Note: the PDK is modified. The flow below ran on IHP SG13G2 with a modified .lib file, in which the cells' delays, pin capacitances and power were randomly rescaled. The results are therefore not those of the original IHP SG13G2. The other PDK files (.lef, .gds, wire RC) are unchanged.

===== src/rtl/cpu_ctrl_pkg.sv =====
// cpu_ctrl_pkg
// Shared definitions for the hardwired control unit:
//   - opcode constants (IR[31:27])
//   - ALU operation codes driven on the datapath 'control' bus
//   - step-sequencer state encoding
//   - MDR source select encodings
//   - the packed strobe bundle passed from the step decoder to the top
package cpu_ctrl_pkg;

    localparam int OP_W  = 5;
    localparam int ALU_W = 4;

    // Opcodes
    localparam logic [OP_W-1:0] OP_LD   = 5'd0;
    localparam logic [OP_W-1:0] OP_LDI  = 5'd1;
    localparam logic [OP_W-1:0] OP_ST   = 5'd2;
    localparam logic [OP_W-1:0] OP_ADD  = 5'd3;
    localparam logic [OP_W-1:0] OP_SUB  = 5'd4;
    localparam logic [OP_W-1:0] OP_AND  = 5'd5;
    localparam logic [OP_W-1:0] OP_OR   = 5'd6;
    localparam logic [OP_W-1:0] OP_SHR  = 5'd7;
    localparam logic [OP_W-1:0] OP_SHL  = 5'd8;
    localparam logic [OP_W-1:0] OP_ROR  = 5'd9;
    localparam logic [OP_W-1:0] OP_ROL  = 5'd10;
    localparam logic [OP_W-1:0] OP_ADDI = 5'd11;
    localparam logic [OP_W-1:0] OP_ANDI = 5'd12;
    localparam logic [OP_W-1:0] OP_ORI  = 5'd13;
    localparam logic [OP_W-1:0] OP_MUL  = 5'd14;
    localparam logic [OP_W-1:0] OP_DIV  = 5'd15;
    localparam logic [OP_W-1:0] OP_NEG  = 5'd16;
    localparam logic [OP_W-1:0] OP_NOT  = 5'd17;
    localparam logic [OP_W-1:0] OP_BR   = 5'd18;
    localparam logic [OP_W-1:0] OP_JR   = 5'd19;
    localparam logic [OP_W-1:0] OP_JAL  = 5'd20;
    localparam logic [OP_W-1:0] OP_IN   = 5'd21;
    localparam logic [OP_W-1:0] OP_OUT  = 5'd22;
    localparam logic [OP_W-1:0] OP_MFHI = 5'd23;
    localparam logic [OP_W-1:0] OP_MFLO = 5'd24;
    localparam logic [OP_W-1:0] OP_NOP  = 5'd25;
    localparam logic [OP_W-1:0] OP_HALT = 5'd26;

    // ALU operation codes (12..15 reserved)
    localparam logic [ALU_W-1:0] ALU_ADD = 4'd0;
    localparam logic [ALU_W-1:0] ALU_SUB = 4'd1;
    localparam logic [ALU_W-1:0] ALU_AND = 4'd2;
    localparam logic [ALU_W-1:0] ALU_OR  = 4'd3;
    localparam logic [ALU_W-1:0] ALU_SHR = 4'd4;
    localparam logic [ALU_W-1:0] ALU_SHL = 4'd5;
    localparam logic [ALU_W-1:0] ALU_ROR = 4'd6;
    localparam logic [ALU_W-1:0] ALU_ROL = 4'd7;
    localparam logic [ALU_W-1:0] ALU_MUL = 4'd8;
    localparam logic [ALU_W-1:0] ALU_DIV = 4'd9;
    localparam logic [ALU_W-1:0] ALU_NEG = 4'd10;
    localparam logic [ALU_W-1:0] ALU_NOT = 4'd11;

    // MDR source select
    localparam logic [1:0] MDR_BUS = 2'b00;
    localparam logic [1:0] MDR_MEM = 2'b01;
    localparam logic [1:0] MDR_IMM = 2'b10;

    typedef enum logic [3:0] {
        S_RESET = 4'd0,
        S_T0    = 4'd1,
        S_T1    = 4'd2,
        S_T2    = 4'd3,
        S_T3    = 4'd4,
        S_T4    = 4'd5,
        S_T5    = 4'd6,
        S_T6    = 4'd7,
        S_T7    = 4'd8,
        S_HALT  = 4'd9
    } ctrl_state_t;

    typedef struct packed {
        logic             pc_out;
        logic             pc_in;
        logic             inc_pc;
        logic             mar_in;
        logic             mdr_in;
        logic             mdr_out;
        logic             rd;
        logic             wr;
        logic             ir_in;
        logic             y_in;
        logic             zlo_in;
        logic             zhi_in;
        logic             zlo_out;
        logic             zhi_out;
        logic             hi_in;
        logic             hi_out;
        logic             lo_in;
        logic             lo_out;
        logic             inport_out;
        logic             outport_in;
        logic             c_out;
        logic             ba_out;
        logic             con_in;
        logic             r_in;
        logic             r_out;
        logic             gra;
        logic             grb;
        logic             grc;
        logic [1:0]       mdr_read;
        logic [ALU_W-1:0] control;
    } ctrl_strb_t;

    // ALU code used by the compute step of arithmetic/logic opcodes.
    function automatic logic [ALU_W-1:0] alu_code(input logic [OP_W-1:0] op);
        case (op)
            OP_SUB:          alu_code = ALU_SUB;
            OP_AND, OP_ANDI: alu_code = ALU_AND;
            OP_OR,  OP_ORI:  alu_code = ALU_OR;
            OP_SHR:          alu_code = ALU_SHR;
            OP_SHL:          alu_code = ALU_SHL;
            OP_ROR:          alu_code = ALU_ROR;
            OP_ROL:          alu_code = ALU_ROL;
            OP_MUL:          alu_code = ALU_MUL;
            OP_DIV:          alu_code = ALU_DIV;
            OP_NEG:          alu_code = ALU_NEG;
            OP_NOT:          alu_code = ALU_NOT;
            default:         alu_code = ALU_ADD;
        endcase
    endfunction

    // Opcodes 0..24 have execute steps; nop, halt and undefined codes end at T2.
    function automatic logic has_exec(input logic [OP_W-1:0] op);
        has_exec = (op <= OP_MFLO);
    endfunction

endpackage


===== src/rtl/ctrl_step_decode.sv =====
// ctrl_step_decode
// Purely combinational Moore decode of the current step and opcode into the
// full datapath strobe bundle, plus a flag marking the opcode's final step.
//   state_i  : current sequencer state
//   opcode_i : IR[31:27]
//   con_ff_i : branch condition flag (only gates PCin in the branch T6 step)
//   strb_o   : strobe bundle; all-zero / ADD / MDR_BUS unless the step sets it
//   last_o   : 1 when this step completes the instruction
module ctrl_step_decode
    import cpu_ctrl_pkg::*;
(
    input  ctrl_state_t     state_i,
    input  logic [OP_W-1:0] opcode_i,
    input  logic            con_ff_i,
    output ctrl_strb_t      strb_o,
    output logic            last_o
);

    logic is_imm;
    assign is_imm = (opcode_i == OP_ADDI) || (opcode_i == OP_ANDI) || (opcode_i == OP_ORI);

    always_comb begin
        strb_o = '0;
        last_o = 1'b0;
        case (state_i)
            S_T0: begin
                strb_o.pc_out = 1'b1; strb_o.mar_in = 1'b1;
                strb_o.inc_pc = 1'b1; strb_o.zlo_in = 1'b1;
            end
            S_T1: begin
                strb_o.zlo_out = 1'b1; strb_o.pc_in  = 1'b1;
                strb_o.rd      = 1'b1; strb_o.mdr_in = 1'b1;
                strb_o.mdr_read = MDR_MEM;
            end
            S_T2: begin
                strb_o.mdr_out = 1'b1; strb_o.ir_in = 1'b1;
                last_o = !has_exec(opcode_i);
            end
            default: begin
                // Execute steps; RESET/HALT fall through every inner case untouched.
                case (opcode_i)
                    OP_ADD, OP_SUB, OP_AND, OP_OR, OP_SHR, OP_SHL, OP_ROR, OP_ROL,
                    OP_ADDI, OP_ANDI, OP_ORI: begin
                        case (state_i)
                            S_T3: begin strb_o.grb = 1'b1; strb_o.r_out = 1'b1; strb_o.y_in = 1'b1; end
                            S_T4: begin
                                // Immediates take operand B from the C field instead of Rc.
                                if (is_imm) strb_o.c_out = 1'b1;
                                else begin strb_o.grc = 1'b1; strb_o.r_out = 1'b1; end
                                strb_o.zlo_in  = 1'b1;
                                strb_o.control = alu_code(opcode_i);
                            end
                            S_T5: begin
                                strb_o.zlo_out = 1'b1; strb_o.gra = 1'b1; strb_o.r_in = 1'b1;
                                last_o = 1'b1;
                            end
                            default: ;
                        endcase
                    end
                    OP_NEG, OP_NOT: begin
                        case (state_i)
                            S_T3: begin
                                strb_o.grb = 1'b1; strb_o.r_out = 1'b1; strb_o.zlo_in = 1'b1;
                                strb_o.control = alu_code(opcode_i);
                            end
                            S_T4: begin
                                strb_o.zlo_out = 1'b1; strb_o.gra = 1'b1; strb_o.r_in = 1'b1;
                                last_o = 1'b1;
                            end
                            default: ;
                        endcase
                    end
                    OP_MUL, OP_DIV: begin
                        case (state_i)
                            S_T3: begin strb_o.gra = 1'b1; strb_o.r_out = 1'b1; strb_o.y_in = 1'b1; end
                            S_T4: begin
                                strb_o.grb = 1'b1; strb_o.r_out = 1'b1;
                                strb_o.zlo_in = 1'b1; strb_o.zhi_in = 1'b1;
                                strb_o.control = alu_code(opcode_i);
                            end
                            S_T5: begin strb_o.zlo_out = 1'b1; strb_o.lo_in = 1'b1; end
                            S_T6: begin
                                strb_o.zhi_out = 1'b1; strb_o.hi_in = 1'b1;
                                last_o = 1'b1;
                            end
                            default: ;
                        endcase
                    end
                    OP_LD, OP_LDI, OP_ST: begin
                        // Shared effective-address computation: Rb (or 0 via BAout) + C.
                        case (state_i)
                            S_T3: begin strb_o.grb = 1'b1; strb_o.ba_out = 1'b1; strb_o.y_in = 1'b1; end
                            S_T4: begin strb_o.c_out = 1'b1; strb_o.zlo_in = 1'b1; end
                            S_T5: begin
                                strb_o.zlo_out = 1'b1;
                                if (opcode_i == OP_LDI) begin
                                    strb_o.gra = 1'b1; strb_o.r_in = 1'b1;
                                    last_o = 1'b1;
                                end else begin
                                    strb_o.mar_in = 1'b1;
                                end
                            end
                            S_T6: begin
                                if (opcode_i == OP_LD) begin
                                    strb_o.rd = 1'b1; strb_o.mdr_in = 1'b1;
                                    strb_o.mdr_read = MDR_MEM;
                                end else if (opcode_i == OP_ST) begin
                                    strb_o.gra = 1'b1; strb_o.r_out = 1'b1; strb_o.mdr_in = 1'b1;
                                    strb_o.mdr_read = MDR_BUS;
                                end
                            end
                            S_T7: begin
                                if (opcode_i == OP_LD) begin
                                    strb_o.mdr_out = 1'b1; strb_o.gra = 1'b1; strb_o.r_in = 1'b1;
                                    last_o = 1'b1;
                                end else if (opcode_i == OP_ST) begin
                                    strb_o.wr = 1'b1;
                                    last_o = 1'b1;
                                end
                            end
                            default: ;
                        endcase
                    end
                    OP_BR: begin
                        case (state_i)
                            S_T3: begin strb_o.gra = 1'b1; strb_o.r_out = 1'b1; strb_o.con_in = 1'b1; end
                            S_T4: begin strb_o.pc_out = 1'b1; strb_o.y_in = 1'b1; end
                            S_T5: begin strb_o.c_out = 1'b1; strb_o.zlo_in = 1'b1; end
                            S_T6: begin
                                // Target is always computed; PC only takes it when taken.
                                strb_o.zlo_out = 1'b1;
                                strb_o.pc_in   = con_ff_i;
                                last_o = 1'b1;
                            end
                            default: ;
                        endcase
                    end
                    OP_JR: begin
                        if (state_i == S_T3) begin
                            strb_o.gra = 1'b1; strb_o.r_out = 1'b1; strb_o.pc_in = 1'b1;
                            last_o = 1'b1;
                        end
                    end
                    OP_JAL: begin
                        // Link register is selected through the Rb field (encodes R15).
                        case (state_i)
                            S_T3: begin strb_o.pc_out = 1'b1; strb_o.grb = 1'b1; strb_o.r_in = 1'b1; end
                            S_T4: begin
                                strb_o.gra = 1'b1; strb_o.r_out = 1'b1; strb_o.pc_in = 1'b1;
                                last_o = 1'b1;
                            end
                            default: ;
                        endcase
                    end
                    OP_IN, OP_OUT, OP_MFHI, OP_MFLO: begin
                        if (state_i == S_T3) begin
                            strb_o.gra = 1'b1;
                            case (opcode_i)
                                OP_IN:   begin strb_o.inport_out = 1'b1; strb_o.r_in = 1'b1; end
                                OP_OUT:  begin strb_o.r_out = 1'b1; strb_o.outport_in = 1'b1; end
                                OP_MFHI: begin strb_o.hi_out = 1'b1; strb_o.r_in = 1'b1; end
                                default: begin strb_o.lo_out = 1'b1; strb_o.r_in = 1'b1; end
                            endcase
                            last_o = 1'b1;
                        end
                    end
                    default: ;
                endcase
            end
        endcase
    end

endmodule


===== src/rtl/control_unit.sv =====
// control_unit
// Hardwired Moore step sequencer for the single-bus datapath. Fetch runs
// T0..T2, execute runs T3..T7 depending on the opcode. The state advances on
// the falling edge of clk so every strobe is settled at the datapath's
// rising edge.
//   clk, reset  : falling-edge clock, synchronous active-high reset
//   stop        : halt at the next instruction boundary
//   IR          : instruction register; only IR[31:27] is decoded
//   CON_FF      : branch condition flag
//   strobes     : PC/MAR/MDR/IR/Y/Z/HI/LO/port/register-select enables
//   mdr_read    : MDR source select, control : ALU op code
//   run         : executing (not RESET/HALT), clear : in RESET
module control_unit
    import cpu_ctrl_pkg::*;
#(
    parameter int OPW  = 5,
    parameter int ALUW = 4
) (
    input  logic            clk,
    input  logic            reset,
    input  logic            stop,
    input  logic [31:0]     IR,
    input  logic            CON_FF,
    output logic            PCout,
    output logic            PCin,
    output logic            IncPc,
    output logic            MARin,
    output logic            MDRin,
    output logic            MDRout,
    output logic            read,
    output logic            write,
    output logic            IRin,
    output logic            Yin,
    output logic            Zlowin,
    output logic            Zhighin,
    output logic            Zlowout,
    output logic            Zhighout,
    output logic            HIin,
    output logic            HIout,
    output logic            LOin,
    output logic            LOout,
    output logic            InPortout,
    output logic            OutPortin,
    output logic            Cout,
    output logic            BAout,
    output logic            CONin,
    output logic            Rin,
    output logic            Rout,
    output logic            GRA,
    output logic            GRB,
    output logic            GRC,
    output logic [1:0]      mdr_read,
    output logic [ALUW-1:0] control,
    output logic            run,
    output logic            clear
);

    ctrl_state_t     state_q, state_d;
    logic [OP_W-1:0] opcode;
    ctrl_strb_t      strb;
    logic            last;
    logic            unused_ir;

    assign opcode    = OP_W'(IR[31 -: OPW]);
    assign unused_ir = ^IR[31-OPW:0];

    ctrl_step_decode u_dec (
        .state_i  (state_q),
        .opcode_i (opcode),
        .con_ff_i (CON_FF),
        .strb_o   (strb),
        .last_o   (last)
    );

    always_ff @(negedge clk) begin
        if (reset) state_q <= S_RESET;
        else       state_q <= state_d;
    end

    always_comb begin
        state_d = state_q;
        case (state_q)
            S_RESET: state_d = S_T0;
            S_HALT:  state_d = S_HALT;
            S_T0, S_T1, S_T2, S_T3, S_T4, S_T5, S_T6, S_T7: begin
                // stop is only honoured at an instruction boundary.
                if (last)
                    state_d = (stop || (state_q == S_T2 && opcode == OP_HALT)) ? S_HALT : S_T0;
                else
                    state_d = ctrl_state_t'(state_q + 4'd1);
            end
            default: state_d = S_RESET;
        endcase
    end

    assign run   = (state_q != S_RESET) && (state_q != S_HALT);
    assign clear = (state_q == S_RESET);

    assign PCout     = strb.pc_out;
    assign PCin      = strb.pc_in;
    assign IncPc     = strb.inc_pc;
    assign MARin     = strb.mar_in;
    assign MDRin     = strb.mdr_in;
    assign MDRout    = strb.mdr_out;
    assign read      = strb.rd;
    assign write     = strb.wr;
    assign IRin      = strb.ir_in;
    assign Yin       = strb.y_in;
    assign Zlowin    = strb.zlo_in;
    assign Zhighin   = strb.zhi_in;
    assign Zlowout   = strb.zlo_out;
    assign Zhighout  = strb.zhi_out;
    assign HIin      = strb.hi_in;
    assign HIout     = strb.hi_out;
    assign LOin      = strb.lo_in;
    assign LOout     = strb.lo_out;
    assign InPortout = strb.inport_out;
    assign OutPortin = strb.outport_in;
    assign Cout      = strb.c_out;
    assign BAout     = strb.ba_out;
    assign CONin     = strb.con_in;
    assign Rin       = strb.r_in;
    assign Rout      = strb.r_out;
    assign GRA       = strb.gra;
    assign GRB       = strb.grb;
    assign GRC       = strb.grc;
    assign mdr_read  = strb.mdr_read;
    assign control   = ALUW'(strb.control);

endmodule


===== config.mk =====
export PLATFORM = ihp-sg13g2
export DESIGN_NAME = control_unit
export DESIGN_NICKNAME = d
export VERILOG_FILES = /design/src/rtl/cpu_ctrl_pkg.sv /design/src/rtl/ctrl_step_decode.sv /design/src/rtl/control_unit.sv
export SDC_FILE = /design/constraint.sdc
export NUM_CORES = 1
export LEC_CHECK = 0
export ABC_AREA = 1
export BUFFER_PORTS_ARGS = -buffer_cell sg13g2_buf_2
export CORE_AREA = 30 30 93 96
export CTS_BUF_LIST = sg13g2_buf_4
export CTS_CLUSTER_SIZE = 4
export DETAILED_ROUTE_END_ITERATION = 12
export DIE_AREA = 0 0 123 126
export LIB_FILES = /design/modified/sg13g2_stdcell_typ_1p20V_25C.lib
export PLACE_DENSITY = 0.8
export SYNTH_ARGS = -nofsm -noshare
export SYNTH_HDL_FRONTEND = slang
export SYNTH_SLANG_ARGS = --single-unit
export TNS_END_PERCENT = 1

===== constraint.sdc =====
create_clock -name clk -period 0.8 [get_ports clk]
set_input_delay 0.12 -clock clk [delete_from_list [all_inputs] [get_ports clk]]
set_output_delay 0.12 -clock clk [all_outputs]
set_load 0.02 [all_outputs]

===== ihp-sg13g2_excerpts/config.mk =====
# Excerpt of ihp-sg13g2/config.mk
# The design's config.mk overrides what is set with ?=.
export DONT_USE_CELLS += \
sg13g2_lgcp_1 \
sg13g2_sighold \
sg13g2_slgcp_1 \
sg13g2_dfrbp_2
export CORE_MARGIN ?= 17.5
export PLACE_DENSITY ?= 0.65
export MIN_ROUTING_LAYER    ?= Metal2
export MAX_ROUTING_LAYER    ?= Metal5

===== ihp-sg13g2_excerpts/tech.lef =====
# Excerpt of ihp-sg13g2/lef/sg13g2_tech.lef
LAYER Metal2
  TYPE ROUTING ;
  DIRECTION VERTICAL ;
  PITCH 0.48 ;
  WIDTH 0.20 ;
END Metal2
LAYER Metal3
  TYPE ROUTING ;
  DIRECTION HORIZONTAL ;
  PITCH 0.42 ;
  WIDTH 0.20 ;
END Metal3
LAYER Metal4
  TYPE ROUTING ;
  DIRECTION VERTICAL ;
  PITCH 0.48 ;
  WIDTH 0.20 ;
END Metal4
LAYER Metal5
  TYPE ROUTING ;
  DIRECTION HORIZONTAL ;
  PITCH 0.42 ;
  WIDTH 0.20 ;
END Metal5
# Excerpt of ihp-sg13g2/lef/sg13g2_stdcell.lef
SITE CoreSite
  CLASS CORE ;
  SIZE 0.48 BY 3.78 ;
END CoreSite

===== ihp-sg13g2_excerpts/setRC.tcl =====
# Excerpt of ihp-sg13g2/setRC.tcl
# Resistance in kohm and capacitance in pF, per um of wire. Final timing uses extracted values instead.
set_layer_rc -layer Metal2 -resistance 2.53519E-03 -capacitance 1.69121E-04
set_layer_rc -layer Metal3 -resistance 1.54329E-03 -capacitance 1.82832E-04
set_layer_rc -layer Metal4 -resistance 6.31424E-04 -capacitance 1.66454E-04
set_layer_rc -layer Metal5 -resistance 6.84051E-04 -capacitance 8.57431E-05
set_wire_rc -signal -resistance 2.07259E-03 -capacitance 1.73072E-04
set_wire_rc -clock -resistance 2.48603E-03 -capacitance 1.44812E-04

===== ihp-sg13g2_excerpts/modified/cells.lib =====
/* Modified .lib (not the original IHP SG13G2 values) */
/* An excerpt, not the whole library; the values are the modified ones that the flow read. It holds,
   for a selection of cell families, the type with the most total area after synthesis of the first
   run. The tables are samples, cut to their first index points. Everything else is left out. */
/* /design/modified/sg13g2_stdcell_typ_1p20V_25C.lib (modified) */
library (sg13g2_stdcell_typ_1p20V_25C) {
  delay_model : table_lookup;
  capacitive_load_unit (1,pf);
  leakage_power_unit : "1pW";
  time_unit : "1ns";
  voltage_unit : "1V";
  nom_voltage : 1.2;
  power_lut_template (POWER_7x7ds1) {
    variable_1 : input_transition_time;
    variable_2 : total_output_net_capacitance;
  }
  lu_table_template (TIMING_DELAY_7x7ds1) {
    variable_1 : input_net_transition;
    variable_2 : total_output_net_capacitance;
  }
  power_lut_template (passive_POWER_7x1ds1) {
    variable_1 : input_transition_time;
  }
  cell (sg13g2_a21oi_1) {
    area : 9.072;
    cell_leakage_power : 59.528;
    pin (Y) {
      direction : "output";
      function : "!((A1*A2)+B1)";
      timing () {
        related_pin : "A1";
        timing_sense : negative_unate;
        timing_type : combinational;
        cell_rise (TIMING_DELAY_7x7ds1) {
          index_1 ("0.0186, 0.0966, 0.174");
          index_2 ("0.001, 0.0234, 0.039");
          values ( \
            "0.0239242, 0.0911385, 0.137055", \
            "0.0370504, 0.107693, 0.153826", \
            "0.0442357, 0.121611, 0.168331" \
          );
        }
      }
    }
    pin (A1) {
      direction : "input";
      capacitance : 0.00364684;
      rise_capacitance : 0.00361296;
      fall_capacitance : 0.00368072;
    }
    pin (A2) {
      direction : "input";
      capacitance : 0.00368988;
      rise_capacitance : 0.00374594;
      fall_capacitance : 0.00363382;
    }
    pin (B1) {
      direction : "input";
      capacitance : 0.00348273;
      rise_capacitance : 0.00356805;
      fall_capacitance : 0.00339743;
    }
  }
  cell (sg13g2_and3_1) {
    area : 12.7008;
    cell_leakage_power : 118.796;
    pin (X) {
      direction : "output";
      function : "(A*B*C)";
      timing () {
        related_pin : "A";
        timing_sense : positive_unate;
        timing_type : combinational;
        cell_rise (TIMING_DELAY_7x7ds1) {
          index_1 ("0.0186, 0.0966, 0.174");
          index_2 ("0.001, 0.0234");
          values ( \
            "0.0674253, 0.124131", \
            "0.091275, 0.148363", \
            "0.108637, 0.166877" \
          );
        }
      }
    }
    pin (A) {
      direction : "input";
      capacitance : 0.00245965;
      rise_capacitance : 0.00245274;
      fall_capacitance : 0.00246655;
    }
    pin (B) {
      direction : "input";
      capacitance : 0.00243898;
      rise_capacitance : 0.00247983;
      fall_capacitance : 0.00239812;
    }
    pin (C) {
      direction : "input";
      capacitance : 0.00244681;
      rise_capacitance : 0.00249931;
      fall_capacitance : 0.0023943;
    }
  }
  cell (sg13g2_buf_1) {
    area : 7.2576;
    cell_leakage_power : 105.904;
    pin (X) {
      direction : "output";
      function : "A";
      timing () {
        related_pin : "A";
        timing_sense : positive_unate;
        timing_type : combinational;
        cell_rise (TIMING_DELAY_7x7ds1) {
          index_1 ("0.0186, 0.0966, 0.174");
          index_2 ("0.001, 0.0234, 0.039");
          values ( \
            "0.0243534, 0.0565044, 0.0778566", \
            "0.0406574, 0.0731217, 0.0945087", \
            "0.0508561, 0.0836817, 0.105028" \
          );
        }
      }
    }
    pin (A) {
      direction : "input";
      capacitance : 0.00239919;
      rise_capacitance : 0.00243029;
      fall_capacitance : 0.00236809;
    }
  }
  cell (sg13g2_dfrbpq_1) {
    area : 48.9888;
    cell_leakage_power : 245.048;
    pin (Q) {
      direction : "output";
      function : "IQ";
      timing () {
        related_pin : "CLK";
        timing_sense : non_unate;
        timing_type : rising_edge;
        cell_rise (TIMING_DELAY_7x7ds1) {
          index_1 ("0.0186, 0.0966, 0.174");
          index_2 ("0.001, 0.0234, 0.039");
          values ( \
            "0.115671, 0.163951, 0.196005", \
            "0.143473, 0.192179, 0.224319", \
            "0.162468, 0.211085, 0.243217" \
          );
        }
      }
    }
    pin (CLK) {
      direction : "input";
      capacitance : 0.0025758;
      rise_capacitance : 0.0027615;
      fall_capacitance : 0.00235916;
      internal_power () {
        rise_power (passive_POWER_7x1ds1) {
          index_1 ("0.0186, 0.0966");
          values ( \
            "0.0102735, 0.00991427" \
          );
        }
      }
    }
    pin (D) {
      direction : "input";
      capacitance : 0.00132025;
      rise_capacitance : 0.00131086;
      fall_capacitance : 0.00132964;
    }
    pin (RESET_B) {
      direction : "input";
      capacitance : 0.00473059;
      rise_capacitance : 0.00473983;
      fall_capacitance : 0.00472289;
    }
    ff (IQ,IQN) {
      clear : "RESET_B'";
      clocked_on : "CLK";
      next_state : "D";
    }
  }
  cell (sg13g2_inv_1) {
    area : 5.4432;
    cell_leakage_power : 42.2121;
    pin (Y) {
      direction : "output";
      function : "!(A)";
      timing () {
        related_pin : "A";
        timing_sense : negative_unate;
        timing_type : combinational;
        cell_rise (TIMING_DELAY_7x7ds1) {
          index_1 ("0.0186, 0.0966");
          index_2 ("0.001, 0.0234, 0.039");
          values ( \
            "0.0111049, 0.0458443, 0.069194", \
            "0.02151, 0.0687847, 0.0930647" \
          );
        }
      }
    }
    pin (A) {
      direction : "input";
      capacitance : 0.00283878;
      rise_capacitance : 0.00289001;
      fall_capacitance : 0.00278755;
    }
  }
  cell (sg13g2_nand2_1) {
    area : 7.2576;
    cell_leakage_power : 68.2463;
    pin (Y) {
      direction : "output";
      function : "!(A*B)";
      timing () {
        related_pin : "A";
        timing_sense : negative_unate;
        timing_type : combinational;
        cell_rise (TIMING_DELAY_7x7ds1) {
          index_1 ("0.0186, 0.0966");
          index_2 ("0.001, 0.0234");
          values ( \
            "0.0190831, 0.0729627", \
            "0.0367127, 0.108791" \
          );
        }
      }
      internal_power () {
        related_pin : "B";
        rise_power (POWER_7x7ds1) {
          index_1 ("0.0186, 0.0966");
          index_2 ("0.001, 0.0234, 0.039");
          values ( \
            "0.00149616, 0.00160932, 0.00159039", \
            "0.00137915, 0.00150491, 0.00150889" \
          );
        }
      }
    }
    pin (A) {
      direction : "input";
      capacitance : 0.00253962;
      rise_capacitance : 0.00257632;
      fall_capacitance : 0.00250291;
    }
    pin (B) {
      direction : "input";
      capacitance : 0.00262075;
      rise_capacitance : 0.00272451;
      fall_capacitance : 0.00251698;
    }
  }
  cell (sg13g2_nor2_1) {
    area : 7.2576;
    cell_leakage_power : 59.7049;
    pin (Y) {
      direction : "output";
      function : "!(A+B)";
      timing () {
        related_pin : "A";
        timing_sense : negative_unate;
        timing_type : combinational;
        cell_rise (TIMING_DELAY_7x7ds1) {
          index_1 ("0.0186, 0.0966, 0.174");
          index_2 ("0.001, 0.0234, 0.039");
          values ( \
            "0.0327194, 0.134875, 0.204903", \
            "0.0511763, 0.159151, 0.229414", \
            "0.061205, 0.180333, 0.251492" \
          );
        }
      }
      internal_power () {
        related_pin : "B";
        rise_power (POWER_7x7ds1) {
          index_1 ("0.0186, 0.0966");
          index_2 ("0.001, 0.0234, 0.039");
          values ( \
            "0.00266232, 0.00316028, 0.00316326", \
            "0.00256289, 0.00285839, 0.00290072" \
          );
        }
      }
    }
    pin (A) {
      direction : "input";
      capacitance : 0.00294946;
      rise_capacitance : 0.00292181;
      fall_capacitance : 0.0029771;
    }
    pin (B) {
      direction : "input";
      capacitance : 0.00283149;
      rise_capacitance : 0.00290299;
      fall_capacitance : 0.00275998;
    }
  }
  cell (sg13g2_o21ai_1) {
    area : 9.072;
    cell_leakage_power : 77.2504;
    pin (Y) {
      direction : "output";
      function : "!((A1+A2)*B1)";
      timing () {
        related_pin : "A1";
        timing_sense : negative_unate;
        timing_type : combinational;
        cell_rise (TIMING_DELAY_7x7ds1) {
          index_1 ("0.0186, 0.0966, 0.174");
          index_2 ("0.001, 0.0234");
          values ( \
            "0.0334207, 0.111813", \
            "0.0476741, 0.128016", \
            "0.056942, 0.141882" \
          );
        }
      }
    }
    pin (A1) {
      direction : "input";
      capacitance : 0.00407958;
      rise_capacitance : 0.00419166;
      fall_capacitance : 0.00396749;
    }
    pin (A2) {
      direction : "input";
      capacitance : 0.00404213;
      rise_capacitance : 0.00426832;
      fall_capacitance : 0.00381593;
    }
    pin (B1) {
      direction : "input";
      capacitance : 0.00388365;
      rise_capacitance : 0.00399254;
      fall_capacitance : 0.00377476;
    }
  }
  cell (sg13g2_tiehi) {
    area : 7.2576;
    cell_leakage_power : 31.9364;
    pin (L_HI) {
      direction : "output";
      function : "1";
    }
  }
}

The following results are with the modified .lib, not the original.
# Word-level counts from Yosys, hierarchy flattened
# Memories as Yosys holds them, arrays and structs flattened.
# Cells that the tools add are included.
[classes] add_sub_neg=1 n_lt_le_gt_ge=1 eq_ne=35 mux=85 n_reduce_logical=28
[op_table] cell="5-bit equality test, second input constant" n=10
[op_table] cell="5-bit by 4-bit equality test with 1-bit output, second input constant" n=8
[op_table] cell="1-bit two-way mux" n=40
[op_table] cell="1-bit one-hot mux with 2 select lines" n=15
[op_table] cell="4-bit two-way mux" n=6
[op_table] cell="4-bit one-hot mux with 3 select lines" n=2
[op_table] cell="5-bit by 3-bit equality test with 1-bit output, second input constant" n=4
[op_table] cell="17-bit OR reduction" n=1
[op_table] cell="4-bit by 3-bit equality test with 1-bit output, second input constant" n=4
[op_table] cell="2-bit two-way mux" n=8
[op_table] cell="16-bit OR reduction" n=1
[op_table] cell="15-bit two-way mux" n=1
[op_table] cell="3-bit OR reduction" n=5
[op_table] cell="2-bit one-hot mux with 7 select lines" n=1
[op_table] cell="14-bit OR reduction" n=1
[op_table] cell="2-bit OR reduction" n=7
[op_table] cell="1-bit one-hot mux with 3 select lines" n=4
[op_table] cell="11-bit OR reduction" n=1
[op_table] cell="5-bit by 2-bit equality test with 1-bit output, second input constant" n=2
[op_table] cell="1-bit one-hot mux with 5 select lines" n=2
[op_table] cell="3-bit two-way mux" n=3
[op_table] cell="4-bit by 2-bit equality test with 1-bit output, second input constant" n=2
[op_table] cell="4-bit equality test, second input constant" n=2
[op_table] cell="8-bit OR reduction" n=1
[op_table] cell="16 further kinds" n=19
[word_totals] register_bits=4 romBits=384 output_inout_bits=36 mem_count=3
[memory_table] name="(name not given)" depth=32 word_bits=4 rd=1 rd_clocked_by_memory_dff=0 wr=0 line="cpu_ctrl_pkg.sv:109" source="case (op)"
[memory_table] name="(name not given)" depth=32 word_bits=4 rd=1 rd_clocked_by_memory_dff=0 wr=0 line="cpu_ctrl_pkg.sv:109"
[memory_table] name="(name not given)" depth=32 word_bits=4 rd=1 rd_clocked_by_memory_dff=0 wr=0 line="cpu_ctrl_pkg.sv:109"

# Depth between registers and ports, before layout
# Gate-level depths: netlist of the first run.
[logic_depth] word_depth=8 ltp_mapped=12 mapped_depth_nobuf=12

# Hierarchy
# From an unflattened synthesis of the first run, not the netlist that was laid out.
[hier_totals] cells_unflattened=208 area_unflattened_um2=1885.0
[modules_own_cells] mod="ctrl_step_decode" n_inst=1 cells_each=163 area_each_um2=1326.1 seq_area_each_um2=0.0
[modules_own_cells] mod="control_unit" n_inst=1 cells_each=45 area_each_um2=558.8 seq_area_each_um2=196.0

# The excerpt's cells in the synthesized netlist of the first run
[synth_cell_usage] lib_cell="nor2_1" n=34 area_um2=246.8
[synth_cell_usage] lib_cell="dfrbpq_1" n=4 area_um2=196.0
[synth_cell_usage] lib_cell="nand2_1" n=26 area_um2=188.7
[synth_cell_usage] lib_cell="inv_1" n=27 area_um2=147.0
[synth_cell_usage] lib_cell="o21ai_1" n=16 area_um2=145.2
[synth_cell_usage] lib_cell="a21oi_1" n=13 area_um2=117.9
[synth_cell_usage] lib_cell="buf_1" n=3 area_um2=21.8
[synth_cell_usage] lib_cell="and3_1" n=1 area_um2=12.7
[synth_cell_usage] lib_cell="tiehi" n=1 area_um2=7.3
[synth_cell_usage] lib_cell="other types (16)" n=64 area_um2=638.6
[synth_cell_usage] lib_cell="total" n=189 area_um2=1721.8

The following results are with the modified .lib, not the original.
==> run metrics, run 1 <==
fin. max-slew vios=0; most instantiated cells after synthesis=nor2_1, inv_1, nand2_1; worst setup margin=-0.466 ns; gr ovfl total=0; failing checks=negative setup slack; nets@finish=~400; violation count after the first detailed-routing iteration=305; Setup CP Type=register to output pin; vias in the first global route=between 2000 and 2500; sw frac=0.447; GRT Total Usage=0.0767; Horiz. Die Dim=123 um; Required @ worst endpoint=between 0.6 and 0.7 ns; IO Count=72; worst hold path class=register to register; drt first pass iters=4; Synth top area share=0.143; share of cells above drive strength 1=0.403; VDD IR max=roughly 17 mV; RSZ-0062 raised after global routing=yes; most instantiated library cell after synthesis=nor2_1; num rows=17; Finish-stage setup viols=39; Comb power frac=0.697; warnings from Yosys=1; vias per inst=between 6 and 7; Fillers=~140; Synth Register Bits=4; Setup Slack @ Placement=-0.361 ns; PwrDens=approximately 580 nW/um^2; Synth Cell Area=about 1700 sq um; Pleak=55.5 nW; max-fanout violation count=0; IO buf count=43; placed cells=between 300 and 400; Num CTS Buffers=3; largest net degree at the start of global routing=7; Post-synth top flop=dfrbpq_1; DP HPWL=between 5000 and 6000 um; Slew @ Worst Pin=approximately 0.15 ns; DRC=0; TritonCTS clock tree=built; Max Fanout on Critical Path=3; Startpoint Class=register; first-pass GRT wire length=13600 um; worst-case clock skew=roughly 0.0083 ns; Ant. Diodes=0; CTS Sinks=4; Tapcell Cnt=0; Area Overhead vs Synth=98.2%; max FFs per register=4; internal power=~1.1 mW; Slew headroom=0.938; total die area=between 15000 and 20000 sq um; DR vias=~2300; clock group share of total power=0.138; Switching Power=around 0.9 mW; Clock Path Buffers=2; global placer's final weighted congestion=~0.53; Finished Layout Cells=around 370; Worst setup EP type=output pin; Gate Count Post-Synth=~190; largest registers=state_q: 4 flops; Clk Latency, worst-skew pair=0.08 ns; final wirelength=roughly 10000 um; largest cells by area after synthesis=nor2_1, dfrbpq_1, nand2_1, inv_1, o21ai_1; status=complete, but fails checks; post-synthesis cell type count=25; maxcap violations=0; Seq pwr share=0.165; register area=203 sq um; area of the multi-input gates=approximately 1400 sq um; DRT antenna net count=0; Final Hold Fails=0; clock-pin slew on the worst setup and hold paths=around 0.010 ns; H-tree depth=1; antenna violations before repair=0; WP data arrival=1.15 ns; root buffer cell=buf_4; die extent in y=around 130 um; Most flops, register=state_q; Core Area=about 4000 sq um; synthesized area per cell=approximately 9 sq um; Starting Density=0.429; sequential-to-total area share from yosys stat=0.114; post-synth top area cell=nor2_1; WL/cell=between 20 and 30 um
-- final cells by class --
cell class	instances	share of cell area
Clock buffer	3	0.0128
Clock inverter	4	0.00638
Inverter	32	0.0638
Multi-Input combinational cell	146	0.418
Sequential cell	4	0.0595
Tie cell	5	0.0106
Timing Repair Buffer	178	0.428
-- final timing paths --
check,slack [ns],cells past startpoint,endpoint,startpoint
min,0.29,3,state_q[2]$_SDFF_NP0_,state_q[2]$_SDFF_NP0_
max,-0.47,10,Rin,state_q[1]$_SDFF_NP0_
max reg2reg,-0.39,31,state_q[3]$_SDFF_NP0_,state_q[1]$_SDFF_NP0_
min reg2reg,0.29,3,state_q[2]$_SDFF_NP0_,state_q[2]$_SDFF_NP0_
-- worst max-delay path, cell delays in order (launching register included) --
cell and delay (ns):
dfrbpq_2 0.14, nor2_2 0.05, buf_2 0.04, nand3_1 0.07, buf_2 0.05, nor2_2 0.05, buf_2 0.04, nand2_2 0.04
and3_1 0.08, nand3_1 0.05, buf_2 0.05
-- stage by stage --
stage | hold slack (ns) | setup TNS (ns) | power, mW | area, sq um | util
after floorplan | 0.223 | -7.84 | 0.802 | 1780 | -
after global routing | 0.290 | -15.41 | 2.06 | 3410 | 0.851
final | 0.288 | -14.20 | 1.97 | 3410 | 0.851
after detailed placement | 0.267 | -9.86 | 1.26 | 2900 | 0.722
after global placement | 0.263 | -9.25 | 1.24 | 2900 | 0.722
after CTS | 0.286 | -12.17 | 1.75 | 3280 | 0.818
-- what timing repair did --
| item | CTS | global route |
|---|---|---|
| setup endpoints to repair | 39 | 39 |
| resized for setup | 29 | 34 |
| pin swaps | 17 | 11 |
| hold buffers | 0 | 0 |
| setup buffers | 30 | 8 |
-- cells by family after synthesis --
group,Yosys count,share of synthesized area
flip-flops,4,0.114
AO/OA/AOI/OAI,34,0.191
other,2,0.00843
AND/OR/NAND/NOR,112,0.554
buffers and inverters,37,0.133
-- layout by cell type (no fill, tap or decap), types with 7 or more instances in the layout --
| cell type | synthesis | layout |
|---|---|---|
| nor2_1 | 34 | 22 |
| buf_1 | 3 | 106 |
| nor2_2 | 9 | 21 |
| o21ai_1 | 16 | 16 |
| a21oi_1 | 13 | 9 |
| a21oi_2 | 3 | 7 |
| buf_2 | 1 | 68 |
| nand2_1 | 26 | 13 |
| nand3_1 | 15 | 15 |
| nand2_2 | 10 | 23 |
| inv_1 | 27 | 22 |
| inv_2 | 4 | 9 |
-- power groups by stage --
stage               Sequential, mW  Combinational, mW  Clock [mW]
finish                       0.325               1.37       0.271
global route                 0.326               1.44       0.288
global placement             0.319              0.894      0.0250
CTS                          0.326               1.16       0.269
detailed placement           0.321              0.915      0.0250
floorplan                    0.320              0.457      0.0250
-- routing by layer --
| metal | global-route usage | vias up | routed length [um] |
|---|---|---|---|
| Metal1 | - | 965 | - |
| Metal2 | 0.197 | 1024 | 4150 |
| Metal3 | 0.107 | 293 | 4010 |
| Metal4 | 0.0158 | 6 | 1830 |
| Metal5 | 0 | - | 3 |
No activity file was read; power rests on OpenSTA's default activity.
==> run 2: changes to the inputs <==
- CTS_CLUSTER_SIZE: 4 -> not set
- clock period: 0.8 -> 1.2 ns (I/O delays scaled with it)
The following results are with the modified .lib, not the original.
==> run metrics, run 2 (synthesis results as in run 1) <==
Core Area=4010 sq um (unchanged); clock-pin slew on the worst setup and hold paths=0.03 ns (+0.02 ns); Ant. Diodes=0 (unchanged); Metal2 Use GR=0.174 (-0.0230); max FFs per register=4 (unchanged); violation count after the first detailed-routing iteration=334 (+9.5%); global placer's final weighted congestion=0.531 (+0.55%); area of the multi-input gates=1410 sq um (-1.5%); total die area=15500 sq um (unchanged); worst setup margin=-0.301 ns (+0.165 ns); Metal2 wire length=3850 um (-7.1%); Slew @ Worst Pin=0.135 ns (-0.0190 ns); Max Fanout on Critical Path=3 (unchanged); Slew headroom=0.946 (+0.00758); Horiz. Die Dim=123 um (unchanged); Worst setup EP type=output pin; nets@finish=389 (-5.1%); Clk Latency, worst-skew pair=0.09 ns (about the same); IO Count=72 (unchanged); Metal4 Usage GRT=0.0131 (-0.00269); Clock Path Buffers=2 (unchanged); final wirelength=8910 um (-11%); Most flops, register=state_q; Metal3 Use GR=0.0939 (-0.0135); largest registers=state_q: 4 flops; DRC=0 (unchanged); antenna violations before repair=0 (unchanged); Post-CTS Hold Fix Bufs=0 (unchanged); num rows=17 (unchanged); root buffer cell=buf_4; first-pass GRT wire length=11700 um (-14%); worst hold path class=register to register; max-fanout violation count=0 (unchanged); placed cells=330 (-0.60%); failing checks=negative setup slack; PwrDens=345 nW/um^2 (-40%); Area Overhead vs Synth=89.6%; gr busiest metal=Metal2; maxcap violations=0 (unchanged); register area=201 sq um (-0.89%); CP max stage cell=dfrbpq_2; Finish-stage setup viols=39 (unchanged); Setup Slack @ Placement=-0.228 ns (+0.133 ns); drt first pass iters=4 (unchanged); IO buf count=43 (unchanged); CP cell instances=inv_2 > nor2_2 > nand2_2 > buf_2 > buf_1 > nor2_2 > inv_2 > nor2_2 > nor2_2 > a21oi_2 > buf_8; share of cells above drive strength 1=0.410 (+0.00703); GRT Total Usage=0.0673 (-0.00941); worst-case clock skew=0.0137 ns (+0.00542 ns); Tapcell Cnt=0 (unchanged); Reg2Reg Depth=12 (-61%); DRT antenna net count=0 (unchanged); Startpoint Class=register; vias in the first global route=1769 (-14%); DP HPWL=5770 um (+1.7%); Metal4 WL=1640 um (-11%); Setup CP Type=register to output pin; largest net degree at the start of global routing=7 (unchanged); Required @ worst endpoint=1.02 ns (+0.34 ns); leading cell types in the layout, fill and taps excluded=buf_1, buf_2, nor2_2; RSZ-0062 raised after global routing=yes; Num CTS Buffers=3 (unchanged); VDD IR max=13.7 mV (-20%); Finished Layout Cells=351 (-5.6%); Sum Neg Setup Slack=-8.31 ns (+5.89 ns); worst hold stages=4 (+1); WP data arrival=1.32 ns (+0.17 ns); most common cell after layout, fill and taps aside=buf_1; CTS Sinks=4 (unchanged); status=complete, but fails checks; Final Hold Fails=0 (unchanged); Starting Density=0.429 (unchanged); Metal3 wire length=3380 um (-16%); Pleak=57.2 nW (+3.1%); fin. max-slew vios=0 (unchanged); vias per inst=5.83 (-5.2%); TritonCTS clock tree=built; WL/cell=25.4 um (-5.6%); Fillers=167 (+23%); DR vias=2047 (-11%); most used cell, CP=nor2_2; die extent in y=126 um (unchanged); H-tree depth=1 (unchanged); gr ovfl total=0 (unchanged); Max stage delay on crit path=0.15 ns (about the same)
==> run 2: cell count changes in the layout (fill, tap and decap cells not counted), sizes merged <==
cell,before,now
buf,181,160
==> run 2: area by class of cell <==
class,count,area share
inverter,32,0.0667
clock buffer,3,0.0133
sequential,4,0.0617
multi-input combinational,146,0.431
timing repair buffer,157,0.410
clock inverter,4,0.00667
tie,5,0.0111
==> run 2: power breakdown <==
| part | switching, mW | internal (mW) |
|---|---|---|
| Clock | 0.0764 | 0.115 |
| Combinational | 0.426 | 0.293 |
| Sequential | 0.0141 | 0.202 |
==> run 2: worst paths after layout <==
path / start / endpoint / slack [ns]
hold reg to reg: state_q[2]$_SDFF_NP0_ / state_q[2]$_SDFF_NP0_ / 0.31
setup reg to reg: state_q[0]$_SDFF_NP0_ / state_q[0]$_SDFF_NP0_ / 0.35
setup / recovery: state_q[0]$_SDFF_NP0_ / control[0] / -0.30
hold / removal: state_q[2]$_SDFF_NP0_ / state_q[2]$_SDFF_NP0_ / 0.31
==> run 2: metrics by stage <==
step,hold slack [ns],power [mW],instance area [sq um],util
after detailed placement,0.282,0.832,2870,0.716
after global routing,0.319,1.18,3260,0.814
after floorplan,0.223,0.534,1780,-
after global placement,0.270,0.817,2870,0.716
after CTS,0.292,1.04,3090,0.771
final,0.307,1.13,3260,0.814
==> run 2: routing by layer <==
| layer | vias up | share of wire |
|---|---|---|
| Metal5 | - | 0.0043 |
| Metal4 | 4 | 0.18 |
| Metal3 | 226 | 0.38 |
| Metal2 | 897 | 0.43 |
| Metal1 | 920 | - |
==> run 2: timing repair <==
action	in CTS	in global routing
setup buffers	6	11
pin swaps	13	19
endpoints found under the setup margin	39	39
gates resized for setup	30	30
==> run 2: critical path: cells and delay by family (launching register included) <==
family,cells,cell delay (ns)
compound gates,1,0.04
buf+inv,5,0.16
flops,1,0.15
simple gates,5,0.28
==> run 3: changes to the inputs <==
- ABC_AREA: 1 -> not set
- CORE_AREA: 30 30 93 96 -> not set
- CORE_MARGIN: not set -> 30
- CORE_UTILIZATION: not set -> 48
- DIE_AREA: 0 0 123 126 -> not set
- PLACE_DENSITY: 0.8 -> 0.83
The following results are with the modified .lib, not the original.
==> run metrics, run 3 <==
largest net degree at the start of global routing=9 (+2); leading cell types in the layout, fill and taps excluded=buf_2, buf_1, a21oi_1; WP data arrival=1.32 ns (about the same); most instantiated cells after synthesis=nor2_1, nand2_1, a21oi_1; CTS Sinks=4 (unchanged); status=complete, but fails checks; H-tree depth=1 (unchanged); Horiz. Die Dim=123 um (+0.15%); Most flops, register=state_q; VDD IR max=5.18 mV (-62%); CP cell instances=buf_2 > nand2b_2 > nor4_2 > and3_1 > a21o_1 > or4_1 > buf_2; Starting Density=0.504 (+0.0744); PwrDens=237 nW/um^2 (-31%); Fillers=171 (+2.4%); Synth top area share=0.102 (-0.0410); RR Startpoint=state_q[3]$_SDFF_NP0_; die extent in y=123 um (-2.2%); Max stage delay on crit path=0.14 ns (about the same); IO Count=72 (unchanged); TritonCTS clock tree=built; synthesized area per cell=10.2 sq um (+12%); most instantiated library cell after synthesis=nor2_1; WL/cell=25.4 um (about the same); Tapcell Cnt=0 (unchanged); DP HPWL=5760 um (-0.11%); DR vias=1961 (-4.2%); area of the multi-input gates=1650 sq um (+18%); register area=203 sq um (+0.90%); most used cell, CP=buf_2; fin. max-slew vios=0 (unchanged); GRT Total Usage=0.0614 (-0.00592); sequential-to-total area share from yosys stat=0.102 (-0.0115); max FFs per register=4 (unchanged); first-pass GRT wire length=11100 um (-5.6%); Hold Path Origin=state_q[3]$_SDFF_NP0_; Clk Latency, worst-skew pair=0.08 ns (about the same); vias in the first global route=1738 (-1.8%); Synth Register Bits=4 (unchanged); worst hold stages=4 (unchanged); warnings from Yosys=1 (unchanged); Slew headroom=0.896 (-0.0497); failing checks=negative setup slack; share of cells above drive strength 1=0.351 (-0.0588); num rows=16 (-1); Core Area=3800 sq um (-5.2%); Final Hold Fails=0 (unchanged); worst hold path class=register to register; post-synthesis cell type count=31 (+24%); Hold Crit Endpoint=state_q[0]$_SDFF_NP0_; final wirelength=7940 um (-11%); Sum Neg Setup Slack=-8.28 ns (+0.0288 ns); Post-CTS Hold Fix Bufs=0 (unchanged); Worst setup EP type=output pin; largest registers=state_q: 4 flops; Post-synth top flop=dfrbpq_1; worst setup margin=-0.302 ns (-0.00139 ns); drt first pass iters=4 (unchanged); largest cells by area after synthesis=dfrbpq_1, nor2_1, nand2_1, a21oi_1, nand2b_1; post-synth top area cell=dfrbpq_1; DRC=0 (unchanged); RSZ-0062 raised after global routing=yes; most common cell after layout, fill and taps aside=buf_2; Setup CP Type=register to output pin; IO buf count=43 (unchanged); violation count after the first detailed-routing iteration=213 (-36%); CP max stage cell=dfrbpq_2; DRT antenna net count=0 (unchanged); global placer's final weighted congestion=0.549 (+3.5%); antenna violations before repair=0 (unchanged); reg-to-reg critical path endpoint=state_q[1]$_SDFF_NP0_; Num CTS Buffers=3 (unchanged); Finish-stage setup viols=39 (unchanged); Ant. Diodes=0 (unchanged); nets@finish=351 (-9.8%); Clock Path Buffers=2 (unchanged); worst-case clock skew=0.00375 ns (-0.00995 ns); Max Fanout on Critical Path=3 (unchanged); Required @ worst endpoint=1.02 ns (about the same); Reg2Reg Depth=9 (-3); Startpoint Class=register; max-fanout violation count=0 (unchanged); vias per inst=6.27 (+7.4%); maxcap violations=0 (unchanged); Pleak=48.3 nW (-16%); Gate Count Post-Synth=187 (-1.1%); Slew @ Worst Pin=0.260 ns (+0.125 ns); root buffer cell=buf_4; Synth Cell Area=1920 sq um (+11%); total die area=15200 sq um (-2.1%); Area Overhead vs Synth=62.4%; clock-pin slew on the worst setup and hold paths=0.02 ns (about the same); gr ovfl total=0 (unchanged); FF-to-FF setup slack=0.32 ns (-0.03 ns); utilization after layout=0.818 (+0.00420)
[run 3: cell families (layout without fill, tap and decap cells)]
| family | count (synthesis) | in the layout | synth area share |
|---|---|---|---|
| compound gates | 38 | 38 | 0.201 |
| xor+xnor | 3 | 3 | 0.0227 |
| buf+inv | 25 | 148 | 0.108 |
| flops | 4 | 4 | 0.102 |
| mux | 3 | 3 | 0.0284 |
| other cells | 2 | 5 | 0.00758 |
| simple gates | 112 | 112 | 0.530 |
[run 3: area by class of cell]
class / instances / share of cell area
multi-input cells: 156 / 0.531
repair buffers: 131 / 0.353
flip-flops and latches: 4 / 0.0653
inverters: 10 / 0.0181
clock buffers: 3 / 0.0140
tie cells: 5 / 0.0117
clock inverters: 4 / 0.00700
[run 3: power by group]
group	internal (mW)	switching, mW	total, mW
Sequential	0.181	0.00903	0.190
Clock	0.114	0.0587	0.173
Combinational	0.165	0.208	0.373
[run 3: worst max-delay path by stage]
stage,from,to,slack (ns),cells after the start
floorplan,state_q[2]$_SDFF_NP0_,PCout,-0.23,6
global placement,IR[30],state_q[2]$_SDFF_NP0_,-0.20,7
detailed placement,IR[30],state_q[2]$_SDFF_NP0_,-0.21,7
CTS,state_q[3]$_SDFF_NP0_,PCout,-0.25,6
global route,state_q[3]$_SDFF_NP0_,Rout,-0.34,7
finish,state_q[3]$_SDFF_NP0_,Rout,-0.30,7
[run 3: metal layers]
metal / vias to the layer above / wire length [um] / track usage
Metal5: - / 50 / 0
Metal4: 7 / 826 / 0.00237
Metal3: 147 / 3320 / 0.0953
Metal2: 914 / 3730 / 0.155
Metal1: 893 / - / -
[run 3: worst max-delay path: cells and delay by family, from the launching register on]
family / cells / cell delay (ns)
DFF: 1 / 0.14
and+or+nand+nor: 4 / 0.38
buffers and inverters: 2 / 0.09
AOI/OAI and AO/OA: 1 / 0.05
[run 3: through the flow]
| stage | hold WS (ns) | setup slack (ns) | power, mW | cell area, sq um | std cells |
|---|---|---|---|---|---|
| after floorplan | 0.253 | -0.231 | 0.400 | 1950 | 190 |
| after global placement | 0.316 | -0.203 | 0.524 | 2800 | 299 |
| after detailed placement | 0.321 | -0.212 | 0.534 | 2800 | 299 |
| after CTS | 0.309 | -0.249 | 0.713 | 3030 | 309 |
| after global routing | 0.331 | -0.335 | 0.773 | 3110 | 313 |
| final | 0.323 | -0.302 | 0.736 | 3110 | 313 |
[run 3: timing repair]
item | CTS | global route
pin swaps | 17 | 9
setup endpoints to repair | 39 | 39
setup buffers | 4 | 5
gates resized for setup | 37 | 15
